This run uses the IHP SG13G2 PDK with a modified .lib file. The gates' delay, capacitance and power values were changed, so the results differ from those of the original IHP SG13G2. The other PDK files (.lef, .gds, wire RC) are unchanged.

$ cat config.mk
export PLATFORM = ihp-sg13g2
export DESIGN_NAME = bean_field
export DESIGN_NICKNAME = d
export VERILOG_FILES = /design/src/rtl/bean_field.sv
export SDC_FILE = /design/constraint.sdc
export NUM_CORES = 1
export LEC_CHECK = 0
export BUFFER_PORTS_ARGS = -buffer_cell sg13g2_buf_4
export CAP_MARGIN = 10
export CORE_MARGIN = 20
export CORE_UTILIZATION = 45
export DETAILED_ROUTE_END_ITERATION = 10
export LIB_FILES = /design/modified/sg13g2_stdcell_typ_1p20V_25C.lib
export PLACE_DENSITY_LB_ADDON = 0.25
export SLEW_MARGIN = 10
export SYNTH_ARGS = -nofsm -noshare
export SYNTH_HDL_FRONTEND = slang
export SYNTH_SLANG_ARGS = --single-unit
$ cat constraint.sdc
create_clock -name clk -period 2.3 [get_ports clk]
set_input_delay 0.115 -clock clk [delete_from_list [all_inputs] [get_ports clk]]
set_output_delay 0.115 -clock clk [all_outputs]
set_load 0.01 [all_outputs]
$ cat src/rtl/bean_field.sv
// rtl/bean_field.sv - multi-slot bean obstacle field: spawn, per-frame move, retire count, registered pixel hit test
module bean_field #(
  parameter int N_BEANS  = 4,
  parameter int SPAWN_X  = 600,
  parameter int GROUND_Y = 380,
  parameter int BEAN_W   = 30,
  parameter int BEAN_H   = 40,
  parameter int MIN_GAP  = 160
) (
  input  logic               clk,
  input  logic               rst,
  input  logic               frame_tick,
  input  logic [9:0]         x,
  input  logic [9:0]         y,
  input  logic [3:0]         speed,
  input  logic               spawn_req,
  output logic               bean,
  output logic [2:0]         bean_id,
  output logic [N_BEANS-1:0] active_mask,
  output logic               spawn_ack,
  output logic [7:0]         passed_cnt
);

  logic [N_BEANS-1:0] act;
  logic [9:0]         px [N_BEANS];
  logic               pend;

  logic               free_found;
  logic [N_BEANS-1:0] spawn_sel;
  logic               gap_ok;
  logic               commit;
  logic [N_BEANS-1:0] retire;
  logic [3:0]         ret_cnt;
  logic [8:0]         cnt_sum;
  logic               hit_any;
  logic [2:0]         hit_idx;
  logic [10:0]        x11;
  logic [10:0]        y11;
  logic [10:0]        lo11;
  logic [10:0]        hi11;
  logic               y_in;

  assign active_mask = act;
  assign x11  = {1'b0, x};
  assign y11  = {1'b0, y};
  assign y_in = (y11 >= 11'(GROUND_Y - BEAN_H)) && (y11 <= 11'(GROUND_Y));

  always_comb begin
    free_found = 1'b0;
    spawn_sel  = '0;
    gap_ok     = 1'b1;
    retire     = '0;
    ret_cnt    = '0;
    hit_any    = 1'b0;
    hit_idx    = '0;
    lo11       = '0;
    hi11       = '0;
    for (int i = 0; i < N_BEANS; i++) begin
      if (!act[i] && !free_found) begin
        free_found   = 1'b1;
        spawn_sel[i] = 1'b1;
      end
      if (act[i] && (int'(px[i]) > SPAWN_X - MIN_GAP))
        gap_ok = 1'b0;
      retire[i] = frame_tick && act[i] && (px[i] < {6'b0, speed});
      ret_cnt   = ret_cnt + {3'b0, retire[i]};
      lo11      = {1'b0, px[i]};
      hi11      = lo11 + 11'(BEAN_W);
      // first match wins, so the reported id is the lowest-index bean
      if (!hit_any && act[i] && y_in && (x11 >= lo11) && (x11 <= hi11)) begin
        hit_any = 1'b1;
        hit_idx = 3'(i);
      end
    end
    commit = frame_tick && pend && free_found && gap_ok;
    if (!commit)
      spawn_sel = '0;
    cnt_sum = {1'b0, passed_cnt} + {5'b0, ret_cnt};
  end

  always_ff @(posedge clk) begin
    if (rst) begin
      act        <= '0;
      pend       <= 1'b0;
      bean       <= 1'b0;
      bean_id    <= '0;
      spawn_ack  <= 1'b0;
      passed_cnt <= '0;
      for (int i = 0; i < N_BEANS; i++)
        px[i] <= '0;
    end else begin
      bean      <= hit_any;
      bean_id   <= hit_idx;
      spawn_ack <= commit;
      pend      <= spawn_req | (pend & ~commit);
      if (frame_tick) begin
        // a freshly spawned slot was inactive pre-tick, so it never also moves or retires
        for (int i = 0; i < N_BEANS; i++) begin
          if (spawn_sel[i]) begin
            act[i] <= 1'b1;
            px[i]  <= 10'(SPAWN_X);
          end else if (retire[i]) begin
            act[i] <= 1'b0;
          end else if (act[i]) begin
            px[i] <= px[i] - {6'b0, speed};
          end
        end
        passed_cnt <= cnt_sum[8] ? 8'hff : cnt_sum[7:0];
      end
    end
  end

endmodule

$ cat ihp-sg13g2_excerpts/config.mk
# Some lines of ihp-sg13g2/config.mk
# The design's config.mk overrides what is set with ?=.
export DONT_USE_CELLS += \
sg13g2_lgcp_1 \
sg13g2_sighold \
sg13g2_slgcp_1 \
sg13g2_dfrbp_2
export IO_PLACER_V ?= Metal2
export IO_PLACER_H ?= Metal3
export CORE_MARGIN ?= 17.5
export PLACE_DENSITY ?= 0.65
export MIN_ROUTING_LAYER    ?= Metal2
export MAX_ROUTING_LAYER    ?= Metal5
$ cat ihp-sg13g2_excerpts/tech.lef
# Some lines of ihp-sg13g2/lef/sg13g2_tech.lef
LAYER Metal1
  TYPE ROUTING ;
  DIRECTION HORIZONTAL ;
  PITCH 0.42 ;
  WIDTH 0.16 ;
END Metal1
LAYER Metal2
  TYPE ROUTING ;
  DIRECTION VERTICAL ;
  PITCH 0.48 ;
  WIDTH 0.20 ;
END Metal2
LAYER Metal3
  TYPE ROUTING ;
  DIRECTION HORIZONTAL ;
  PITCH 0.42 ;
  WIDTH 0.20 ;
END Metal3
LAYER Metal4
  TYPE ROUTING ;
  DIRECTION VERTICAL ;
  PITCH 0.48 ;
  WIDTH 0.20 ;
END Metal4
LAYER Metal5
  TYPE ROUTING ;
  DIRECTION HORIZONTAL ;
  PITCH 0.42 ;
  WIDTH 0.20 ;
END Metal5
# Some lines of ihp-sg13g2/lef/sg13g2_stdcell.lef
SITE CoreSite
  CLASS CORE ;
  SIZE 0.48 BY 3.78 ;
END CoreSite
$ cat ihp-sg13g2_excerpts/setRC.tcl
# Some lines of ihp-sg13g2/setRC.tcl
# Resistance in kohm and capacitance in pF, per um of wire. Final timing uses extracted values instead.
set_layer_rc -layer Metal2 -resistance 2.53519E-03 -capacitance 1.69121E-04
set_layer_rc -layer Metal3 -resistance 1.54329E-03 -capacitance 1.82832E-04
set_layer_rc -layer Metal4 -resistance 6.31424E-04 -capacitance 1.66454E-04
set_layer_rc -layer Metal5 -resistance 6.84051E-04 -capacitance 8.57431E-05
set_wire_rc -signal -resistance 2.07259E-03 -capacitance 1.73072E-04
set_wire_rc -clock -resistance 2.48603E-03 -capacitance 1.44812E-04
$ cat ihp-sg13g2_excerpts/modified/cells.lib
/* Modified .lib (not the original IHP SG13G2 values) */
/* Excerpt of the modified library that the flow read. It holds, for a selection of cell families,
   the type with the most total area after synthesis. Some cells of the worst setup path after
   layout are included. Delay tables are given for some arcs of that path, cut to the rows and
   columns near its slews and loads. Where several tables fit an arc's edges, the slowest sets its
   delay; tables that set no delay on this path are left out. Further tables are examples, with
   their first few index points only. Everything else is left out. */
/* /design/modified/sg13g2_stdcell_typ_1p20V_25C.lib (modified) */
library (sg13g2_stdcell_typ_1p20V_25C) {
  delay_model : table_lookup;
  capacitive_load_unit (1,pf);
  leakage_power_unit : "1pW";
  time_unit : "1ns";
  voltage_unit : "1V";
  nom_voltage : 1.2;
  power_lut_template (POWER_7x7ds1) {
    variable_1 : input_transition_time;
    variable_2 : total_output_net_capacitance;
  }
  lu_table_template (TIMING_DELAY_7x7ds1) {
    variable_1 : input_net_transition;
    variable_2 : total_output_net_capacitance;
  }
  power_lut_template (passive_POWER_7x1ds1) {
    variable_1 : input_transition_time;
  }
  cell (sg13g2_a21o_1) {
    area : 12.7008;
    pin (X) {
      direction : "output";
      function : "((A1*A2)+B1)";
      timing () {
        related_pin : "A1";
        timing_sense : positive_unate;
        timing_type : combinational;
        when : "!B1";
        cell_fall (TIMING_DELAY_7x7ds1) {
          index_1 ("0.0186, 0.0966, 0.174");
          index_2 ("0.001, 0.0234, 0.039");
          values ( \
            "0.0874297, 0.147887, 0.18181", \
            "0.115818, 0.176919, 0.211009", \
            "0.134903, 0.197677, 0.232027" \
          );
        }
      }
    }
    pin (A1) {
      direction : "input";
      capacitance : 0.00220124;
    }
    pin (A2) {
      direction : "input";
      capacitance : 0.00227395;
    }
    pin (B1) {
      direction : "input";
      capacitance : 0.00213162;
    }
  }
  cell (sg13g2_a21oi_1) {
    area : 9.072;
    cell_leakage_power : 66.3967;
    pin (Y) {
      direction : "output";
      function : "!((A1*A2)+B1)";
    }
    pin (A1) {
      direction : "input";
      capacitance : 0.00244128;
    }
    pin (A2) {
      direction : "input";
      capacitance : 0.00247009;
    }
    pin (B1) {
      direction : "input";
      capacitance : 0.00233141;
    }
  }
  cell (sg13g2_and2_1) {
    area : 9.072;
    cell_leakage_power : 78.4377;
    pin (X) {
      direction : "output";
      function : "(A*B)";
    }
    pin (A) {
      direction : "input";
      capacitance : 0.00221203;
    }
    pin (B) {
      direction : "input";
      capacitance : 0.00220642;
    }
  }
  cell (sg13g2_and3_2) {
    area : 12.7008;
    pin (X) {
      direction : "output";
      function : "(A*B*C)";
      timing () {
        related_pin : "A";
        timing_sense : positive_unate;
        timing_type : combinational;
        cell_rise (TIMING_DELAY_7x7ds1) {
          index_1 ("0.0186, 0.0966");
          index_2 ("0.001, 0.0468, 0.078");
          values ( \
            "0.173691, 0.31099, 0.381939", \
            "0.227363, 0.365696, 0.43613" \
          );
        }
      }
    }
    pin (A) {
      direction : "input";
      capacitance : 0.00222238;
    }
    pin (B) {
      direction : "input";
      capacitance : 0.00219585;
    }
    pin (C) {
      direction : "input";
      capacitance : 0.00219922;
    }
  }
  cell (sg13g2_buf_1) {
    area : 7.2576;
    cell_leakage_power : 111.42;
    pin (X) {
      direction : "output";
      function : "A";
      timing () {
        related_pin : "A";
        timing_sense : positive_unate;
        timing_type : combinational;
        cell_rise (TIMING_DELAY_7x7ds1) {
          index_1 ("0.0966, 0.174");
          index_2 ("0.001, 0.0234");
          values ( \
            "0.0705282, 0.126844", \
            "0.0882198, 0.145162" \
          );
        }
      }
    }
    pin (A) {
      direction : "input";
      capacitance : 0.00235393;
    }
  }
  cell (sg13g2_dfrbpq_1) {
    area : 48.9888;
    cell_leakage_power : 275.679;
    pin (Q) {
      direction : "output";
      function : "IQ";
    }
    pin (CLK) {
      direction : "input";
      capacitance : 0.00249271;
      internal_power () {
        rise_power (passive_POWER_7x1ds1) {
          index_1 ("0.0186, 0.0966, 0.174");
          values ( \
            "0.0150236, 0.0144983, 0.0145342" \
          );
        }
      }
    }
    pin (D) {
      direction : "input";
      capacitance : 0.00127766;
    }
    pin (RESET_B) {
      direction : "input";
      capacitance : 0.00457799;
    }
    ff (IQ,IQN) {
      clear : "RESET_B'";
      clocked_on : "CLK";
      next_state : "D";
    }
  }
  cell (sg13g2_dfrbpq_2) {
    area : 50.8032;
    pin (Q) {
      direction : "output";
      function : "IQ";
      timing () {
        related_pin : "CLK";
        timing_sense : non_unate;
        timing_type : rising_edge;
        cell_fall (TIMING_DELAY_7x7ds1) {
          index_1 ("0.0186, 0.0966");
          index_2 ("0.001, 0.0468, 0.078");
          values ( \
            "0.268542, 0.368962, 0.425407", \
            "0.329041, 0.429345, 0.485851" \
          );
        }
      }
    }
    pin (CLK) {
      direction : "input";
      capacitance : 0.00250115;
    }
    pin (D) {
      direction : "input";
      capacitance : 0.00128095;
    }
    pin (RESET_B) {
      direction : "input";
      capacitance : 0.00461765;
    }
    ff (IQ,IQN) {
      clear : "RESET_B'";
      clocked_on : "CLK";
      next_state : "D";
    }
  }
  cell (sg13g2_inv_1) {
    area : 5.4432;
    cell_leakage_power : 38.432;
    pin (Y) {
      direction : "output";
      function : "!(A)";
      timing () {
        related_pin : "A";
        timing_sense : negative_unate;
        timing_type : combinational;
        cell_rise (TIMING_DELAY_7x7ds1) {
          index_1 ("0.0186, 0.0966");
          index_2 ("0.001, 0.0234");
          values ( \
            "0.031464, 0.129892", \
            "0.0609451, 0.19489" \
          );
        }
      }
    }
    pin (A) {
      direction : "input";
      capacitance : 0.00312552;
    }
  }
  cell (sg13g2_mux2_1) {
    area : 18.144;
    cell_leakage_power : 226.632;
    pin (X) {
      direction : "output";
      function : "(!S*A0)+(S*A1)";
      timing () {
        related_pin : "A0";
        timing_sense : positive_unate;
        timing_type : combinational;
        cell_rise (TIMING_DELAY_7x7ds1) {
          index_1 ("0.0186, 0.0966, 0.174");
          index_2 ("0.001, 0.0234");
          values ( \
            "0.0668757, 0.126655", \
            "0.0969375, 0.156998", \
            "0.117394, 0.178211" \
          );
        }
      }
    }
    pin (A0) {
      direction : "input";
      capacitance : 0.00244688;
    }
    pin (A1) {
      direction : "input";
      capacitance : 0.00253846;
    }
    pin (S) {
      direction : "input";
      capacitance : 0.00444427;
    }
  }
  cell (sg13g2_nand2_1) {
    area : 7.2576;
    cell_leakage_power : 73.121;
    pin (Y) {
      direction : "output";
      function : "!(A*B)";
    }
    pin (A) {
      direction : "input";
      capacitance : 0.00239532;
    }
    pin (B) {
      direction : "input";
      capacitance : 0.00247184;
    }
  }
  cell (sg13g2_nand2b_2) {
    area : 14.5152;
    pin (Y) {
      direction : "output";
      function : "!(!A_N*B)";
      timing () {
        related_pin : "A_N";
        timing_sense : positive_unate;
        timing_type : combinational;
        cell_fall (TIMING_DELAY_7x7ds1) {
          index_1 ("0.0186, 0.0966");
          index_2 ("0.001, 0.0468, 0.078");
          values ( \
            "0.074108, 0.165645, 0.224377", \
            "0.107701, 0.199435, 0.258243" \
          );
        }
      }
    }
    pin (A_N) {
      direction : "input";
      capacitance : 0.00182573;
    }
    pin (B) {
      direction : "input";
      capacitance : 0.004661;
    }
  }
  cell (sg13g2_nor2_1) {
    area : 7.2576;
    cell_leakage_power : 60.5342;
    pin (Y) {
      direction : "output";
      function : "!(A+B)";
      internal_power () {
        related_pin : "B";
        rise_power (POWER_7x7ds1) {
          index_1 ("0.0186, 0.0966, 0.174");
          index_2 ("0.001, 0.0234, 0.039");
          values ( \
            "0.00259791, 0.00308382, 0.00308673", \
            "0.00250089, 0.00278923, 0.00283054", \
            "0.0026801, 0.00276351, 0.00278565" \
          );
        }
      }
    }
    pin (A) {
      direction : "input";
      capacitance : 0.00331434;
    }
    pin (B) {
      direction : "input";
      capacitance : 0.00318178;
    }
  }
  cell (sg13g2_nor4_2) {
    area : 21.7728;
    pin (Y) {
      direction : "output";
      function : "!(A+B+C+D)";
      timing () {
        related_pin : "C";
        timing_sense : negative_unate;
        timing_type : combinational;
        cell_rise (TIMING_DELAY_7x7ds1) {
          index_1 ("0.0186, 0.0966");
          index_2 ("0.001, 0.0468");
          values ( \
            "0.106128, 0.425147", \
            "0.133591, 0.45545" \
          );
        }
      }
    }
    pin (A) {
      direction : "input";
      capacitance : 0.00627718;
    }
    pin (B) {
      direction : "input";
      capacitance : 0.0062317;
    }
    pin (C) {
      direction : "input";
      capacitance : 0.00618255;
    }
    pin (D) {
      direction : "input";
      capacitance : 0.00603203;
    }
  }
  cell (sg13g2_o21ai_1) {
    area : 9.072;
    cell_leakage_power : 70.9184;
    pin (Y) {
      direction : "output";
      function : "!((A1+A2)*B1)";
      timing () {
        related_pin : "A1";
        timing_sense : negative_unate;
        timing_type : combinational;
        cell_fall (TIMING_DELAY_7x7ds1) {
          index_1 ("0.0186, 0.0966");
          index_2 ("0.001, 0.0234, 0.039");
          values ( \
            "0.0505135, 0.154109, 0.224645", \
            "0.0798013, 0.192445, 0.263491" \
          );
        }
      }
      internal_power () {
        related_pin : "B1";
        rise_power (POWER_7x7ds1) {
          index_1 ("0.0186, 0.0966");
          index_2 ("0.001, 0.0234, 0.039");
          values ( \
            "0.0021922, 0.00285698, 0.00284711", \
            "0.00199367, 0.00255146, 0.0026019" \
          );
        }
      }
    }
    pin (A1) {
      direction : "input";
      capacitance : 0.00357384;
    }
    pin (A2) {
      direction : "input";
      capacitance : 0.00354104;
    }
    pin (B1) {
      direction : "input";
      capacitance : 0.00340221;
    }
  }
  cell (sg13g2_or2_1) {
    area : 9.072;
    cell_leakage_power : 72.3838;
    pin (X) {
      direction : "output";
      function : "(A+B)";
      timing () {
        related_pin : "A";
        timing_sense : positive_unate;
        timing_type : combinational;
        cell_rise (TIMING_DELAY_7x7ds1) {
          index_1 ("0.0186, 0.0966, 0.174");
          index_2 ("0.001, 0.0234, 0.039");
          values ( \
            "0.0913141, 0.198192, 0.268554", \
            "0.151519, 0.259245, 0.329693", \
            "0.190345, 0.29948, 0.369861" \
          );
        }
      }
    }
    pin (A) {
      direction : "input";
      capacitance : 0.00212313;
    }
    pin (B) {
      direction : "input";
      capacitance : 0.00197552;
    }
  }
  cell (sg13g2_tiehi) {
    area : 7.2576;
    cell_leakage_power : 41.2269;
    pin (L_HI) {
      direction : "output";
      function : "1";
    }
  }
  cell (sg13g2_xnor2_1) {
    area : 14.5152;
    cell_leakage_power : 194.767;
    pin (Y) {
      direction : "output";
      function : "!(A^B)";
      timing () {
        related_pin : "A";
        timing_sense : non_unate;
        timing_type : combinational;
        cell_rise (TIMING_DELAY_7x7ds1) {
          index_1 ("0.0186, 0.0966");
          index_2 ("0.001, 0.0234, 0.039");
          values ( \
            "0.0854019, 0.292672, 0.433865", \
            "0.128642, 0.343175, 0.48494" \
          );
        }
      }
    }
    pin (A) {
      direction : "input";
      capacitance : 0.00556557;
    }
    pin (B) {
      direction : "input";
      capacitance : 0.00503743;
    }
  }
}
Results with the modified .lib:
Cells and area after synthesis, for the excerpt's cell types

Cells by type:

| cell type                     | number | area (um^2) |
|---|---|---|
| dfrbpq_1                      | 57     | 2792.4 |
| o21ai_1                       | 133    | 1206.6 |
| nor2_1                        | 98     | 711.2 |
| a21oi_1                       | 67     | 607.8 |
| nand2_1                       | 82     | 595.1 |
| buf_1                         | 75     | 544.3 |
| inv_1                         | 53     | 288.5 |
| a21o_1                        | 22     | 279.4 |
| xnor2_1                       | 19     | 275.8 |
| and2_1                        | 16     | 145.2 |
| or2_1                         | 11     | 99.8 |
| nor4_2                        | 3      | 65.3 |
| nand2b_2                      | 2      | 29.0 |
| mux2_1                        | 1      | 18.1 |
| tiehi                         | 1      | 7.3 |
| types not in the excerpt (22) | 261    | 2844.5 |
| total                         | 901    | 10510.3 |

Worst setup path after layout, arc by arc

Extracted parasitics: loads include the wires, and delays are computed at the effective capacitance, not at the whole load.

Path type: register to register
Clock arrival at the launching flip-flop: 0.2506 ns

Arc by arc:

| cell type | arc      | edge in and out | input wire delay (ns) | input slew (ns) | output load (pF) | cell delay (ns) |
|---|---|---|---|---|---|---|
| dfrbpq_2  | CLK to Q | rise to fall    | 0.0000                | 0.0217          | 0.0156           | 0.3029 |
| nand2b_2  | A_N to Y | fall to fall    | 0.0000                | 0.0591          | 0.0062           | 0.1019 |
| a221oi_1  | B2 to Y  | fall to rise    | 0.0000                | 0.0303          | 0.0089           | 0.1731 |
| buf_1     | A to X   | rise to rise    | 0.0001                | 0.1659          | 0.0090           | 0.1066 |
| o21ai_1   | A2 to Y  | rise to fall    | 0.0001                | 0.0419          | 0.0063           | 0.0756 |
| a21o_1    | A1 to X  | fall to fall    | 0.0001                | 0.0708          | 0.0278           | 0.1766 |
| nor4_2    | C to Y   | fall to rise    | 0.0008                | 0.0932          | 0.0030           | 0.1467 |
| buf_1     | A to X   | rise to rise    | 0.0000                | 0.1160          | 0.0097           | 0.0969 |
| o21ai_1   | A1 to Y  | rise to fall    | 0.0001                | 0.0430          | 0.0039           | 0.0735 |
| a221oi_1  | B1 to Y  | fall to rise    | 0.0000                | 0.0662          | 0.0084           | 0.1696 |
| or2_1     | A to X   | rise to rise    | 0.0001                | 0.1605          | 0.0062           | 0.2088 |
| and3_2    | A to X   | rise to rise    | 0.0000                | 0.0629          | 0.0214           | 0.2655 |
| buf_1     | A to X   | rise to rise    | 0.0002                | 0.1050          | 0.0045           | 0.0813 |
| nand3_1   | B to Y   | rise to fall    | 0.0000                | 0.0264          | 0.0087           | 0.0904 |
| o21ai_1   | B1 to Y  | fall to rise    | 0.0001                | 0.0982          | 0.0051           | 0.0744 |

Data arrival time: 2.3962 ns
Data required time: 2.3246 ns
Path slack: -0.0716 ns

Results with the modified .lib:
==> metrics.md <==
| Metric | Value |
|---|---|
| CTS Buffer Depth | `2` |
| DP HPWL | `slightly above 20000 um` |
| Synth Area per Inst | `11.7 um^2` |
| Warnings from Yosys | `1` |
| Largest net degree at the start of global routing | `17` |
| Placed inst area | `~0.012 mm^2` |
| Final core utilization | `between 50% and 60%` |
| R2R cell count | `14` |
| Final Instance Area | `0.0130 mm^2` |
| Min Tclk post-route | `around 2.4 ns` |
| Compound-Gate Fraction of Synth Area | `between 20% and 30%` |
| Proportion of layout cells with a drive suffix above 1 | `12.2%` |
| Placement Rows | `39` |
| Initial antenna violation count | `0` |
| Tapcells | `0` |
| Largest family of logic cells by synthesized area | `simple AND/OR/NAND/NOR gates` |
| Total number of vias | `roughly 6.7k` |
| Worst Slack Setup Final | `-0.0716 ns` |
| Area leader, netlist | `dfrbpq_1` |
| Unrepaired setup endpoints after global routing | `true` |
| Tcrit/Tclk final | `103%` |
| Max FO, Critical Path | `5` |
| Hold Fails Final Rpt | `0` |
| Final Net Count | `roughly 1.1k` |
| Core box area | `between 0.02 and 0.025 mm^2` |
| Simple-gate share of the synthesized area | `34.5%` |
| Worst Path Required | `2.32 ns` |
| Top cells by area, synth | `dfrbpq_1, o21ai_1, nor2_1` |
| WL per Instance | `~24 um` |
| Layout fillers | `1321` |
| Synth cell count leaders | `o21ai_1, nor2_1, nand2_1` |
| Number of global-route vias before repair | `6249` |
| Die area | `0.0372 mm^2` |
| Status | `finished, violations left` |
| Reg-to-reg slack, setup | `-0.07 ns` |
| Xor/xnor cell area share of the yosys netlist | `roughly 3.2%` |
| Slew @ Worst Pin | `0.383 ns` |
| Main synth FF type | `dfrbpq_1` |
| WL final | `~26000 um` |
| Critical Path AT | `~2.4 ns` |
| GRT Util Overall | `about a tenth` |
| ANT cells | `0` |
| Drt pass-1 iters | `5` |
| Clk slew on worst S/H paths | `roughly 0.020 ns` |
| Syn Std Cell Area | `about 0.011 mm^2` |
| PD cells | `between 300 and 400 mW/mm^2` |
| Final setup fails | `3` |
| Multi-input combinational cell area | `slightly below 0.007 mm^2` |
| Post-Synthesis Cells | `between 900 and 1k` |
| CTS tree | `done` |
| Peak supply drop | `between 10 and 15 mV` |
| Worst Hold Depth | `3` |
| H-Tree Depth | `4` |
| Sequential fraction of the synthesis area | `a little over a quarter` |
| Leakage | `between 400 and 500 nW` |
| Power consumption | `approximately 4.7 mW` |
| Most frequent cell after synthesis | `o21ai_1` |
| Syn-to-layout area delta | `24.1%` |
| Register area | `between 0.002 and 0.003 mm^2` |
| Number of buffers added on ports | `43` |
| Starting Density | `between 40% and 50%` |
| Avg Vias per Cell | `6.13` |
| RePlAce Congestion | `roughly 0.50` |
| Max-slew violation count | `0` |
| Non-filler cells, final | `1095` |
| I/O pins | `45` |
| Area fraction of the dominant cell type after synthesis | `between 20% and 30%` |
| Total grt overflow | `0` |
| Cell count after placement | `about 1.0k` |
| Number of synthesized register bits | `57` |
| Post-synthesis mux area share | `less than 1%` |
| Residual DRC | `0` |
| First-pass GRT wire length | `just over 40000 um` |
| Max Fclk | `roughly 420 MHz` |
| CTS Root Cell | `buf_8` |
| Failing checks | `max-fanout violations, negative setup slack` |
| DR iter-0 viols | `493` |
| Synth cell types | `37` |
| Die Wd | `193 um` |
| Num Clock Sinks | `57` |
| Post-route ant nets | `0` |
| Crit end category | `flop` |
| Slew margin rel. | `84.7%` |
| Max-fanout violation count | `1` |
| Die height | `193 um` |
| Post-Route Skew | `slightly above 0.008 ns` |
| Cts bufs inserted | `17` |
| Clock Latency Late Sink | `~0.25 ns` |
| Max Cap Viol | `0` |
| CP Class | `flop to flop` |
| CP Launch Type | `flop` |
| Worst Hold Class | `input port to flop` |
## cells by family (layout without fill, tap and decap cells)
| family | count (synthesis) | after routing |
|---|---|---|
| compound gates | 265 | 265 |
| xor+xnor | 23 | 23 |
| buf+inv | 144 | 282 |
| flops | 57 | 57 |
| mux | 1 | 1 |
| other cells | 2 | 58 |
| simple gates | 409 | 409 |
## power breakdown
part | internal (mW) | switching [mW]
Sequential | 1.86 | 0.00727
Combinational | 0.204 | 0.212
Clock | 1.97 | 0.426
## final cells by class
class | count | share of cell area (%)
tie cells | 58 | 3.23
multi-input cells | 698 | 52.4
repair buffers | 196 | 14.0
clock buffers | 32 | 6.68
flip-flops and latches | 57 | 21.5
inverters | 54 | 2.32
## per-layer routing
metal   wire length [um]  vias to the layer above  track usage (%)
Metal2             13800                     2958             24.3
Metal5                36                        -                0
Metal4              1510                        2           0.0242
Metal1                 -                     3479                -
Metal3             11000                      273             14.8
## metrics by stage
| stage | worst slack [ns] | TNS, ns | hold slack, ns |
|---|---|---|---|
| CTS | 0.000641 | 0 | 0.0254 |
| finish | -0.0716 | -0.0828 | 0.0424 |
| detailed placement | -0.0924 | -0.408 | 0.309 |
| floorplan | 0.000662 | 0 | 0.236 |
| global route | -0.248 | -3.01 | 0.0255 |
| global placement | 0.00329 | 0 | 0.297 |
## state kept, by name, indices dropped and copies added, names as in the netlist
register and flops:
px 40, passed_cnt 8, active_mask 4, bean_id 2, bean 1, pend 1, spawn_ack 1
## worst max-delay path, stage by stage, from the launching register on
cell	delay (ns)
dfrbpq_2	0.30
nand2b_2	0.10
a221oi_1	0.17
buf_1	0.11
o21ai_1	0.08
a21o_1	0.18
nor4_2	0.15
buf_1	0.10
o21ai_1	0.07
a221oi_1	0.17
or2_1	0.21
and3_2	0.27
buf_1	0.08
nand3_1	0.09
o21ai_1	0.07
## cell usage in the layout, fill, tap and decap left out, types with 3 or more instances in the layout
master	netlist	final
a21o_1	22	21
a21oi_1	67	64
a21oi_2	0	3
a221oi_1	30	30
a22oi_1	13	13
and2_1	16	14
and3_1	10	9
and4_1	4	4
buf_1	75	137
buf_16	1	16
buf_2	8	25
buf_4	5	48
dfrbpq_1	57	53
dfrbpq_2	0	4
inv_1	53	51
nand2_1	82	81
nand2b_1	39	38
nand2b_2	2	3
nand3_1	39	39
nand3b_1	10	10
nand4_1	15	15
nor2_1	98	94
nor2_2	1	5
nor2b_1	22	21
nor3_1	32	26
nor3_2	1	7
nor4_1	17	9
nor4_2	3	11
o21ai_1	133	133
or2_1	11	10
or3_1	5	5
tiehi	1	57
xnor2_1	19	19
xor2_1	4	4
## final timing paths
kind	startpoint	endpoint
hold / removal	spawn_req	pend
setup reg to reg	px[3][1]	passed_cnt[0]
hold reg to reg	pend	pend
setup / recovery	px[3][1]	passed_cnt[0]
## timing repair
action | 4_1_cts | 5_1_grt
setup buffers | 2 | 22
pin swaps | 2 | 48
gates cloned | 0 | 0
hold buffers | 0 | 0
resized for setup | 4 | 39
endpoints found under the setup margin | 12 | 47
No activity file was read; power rests on OpenSTA's default activity.
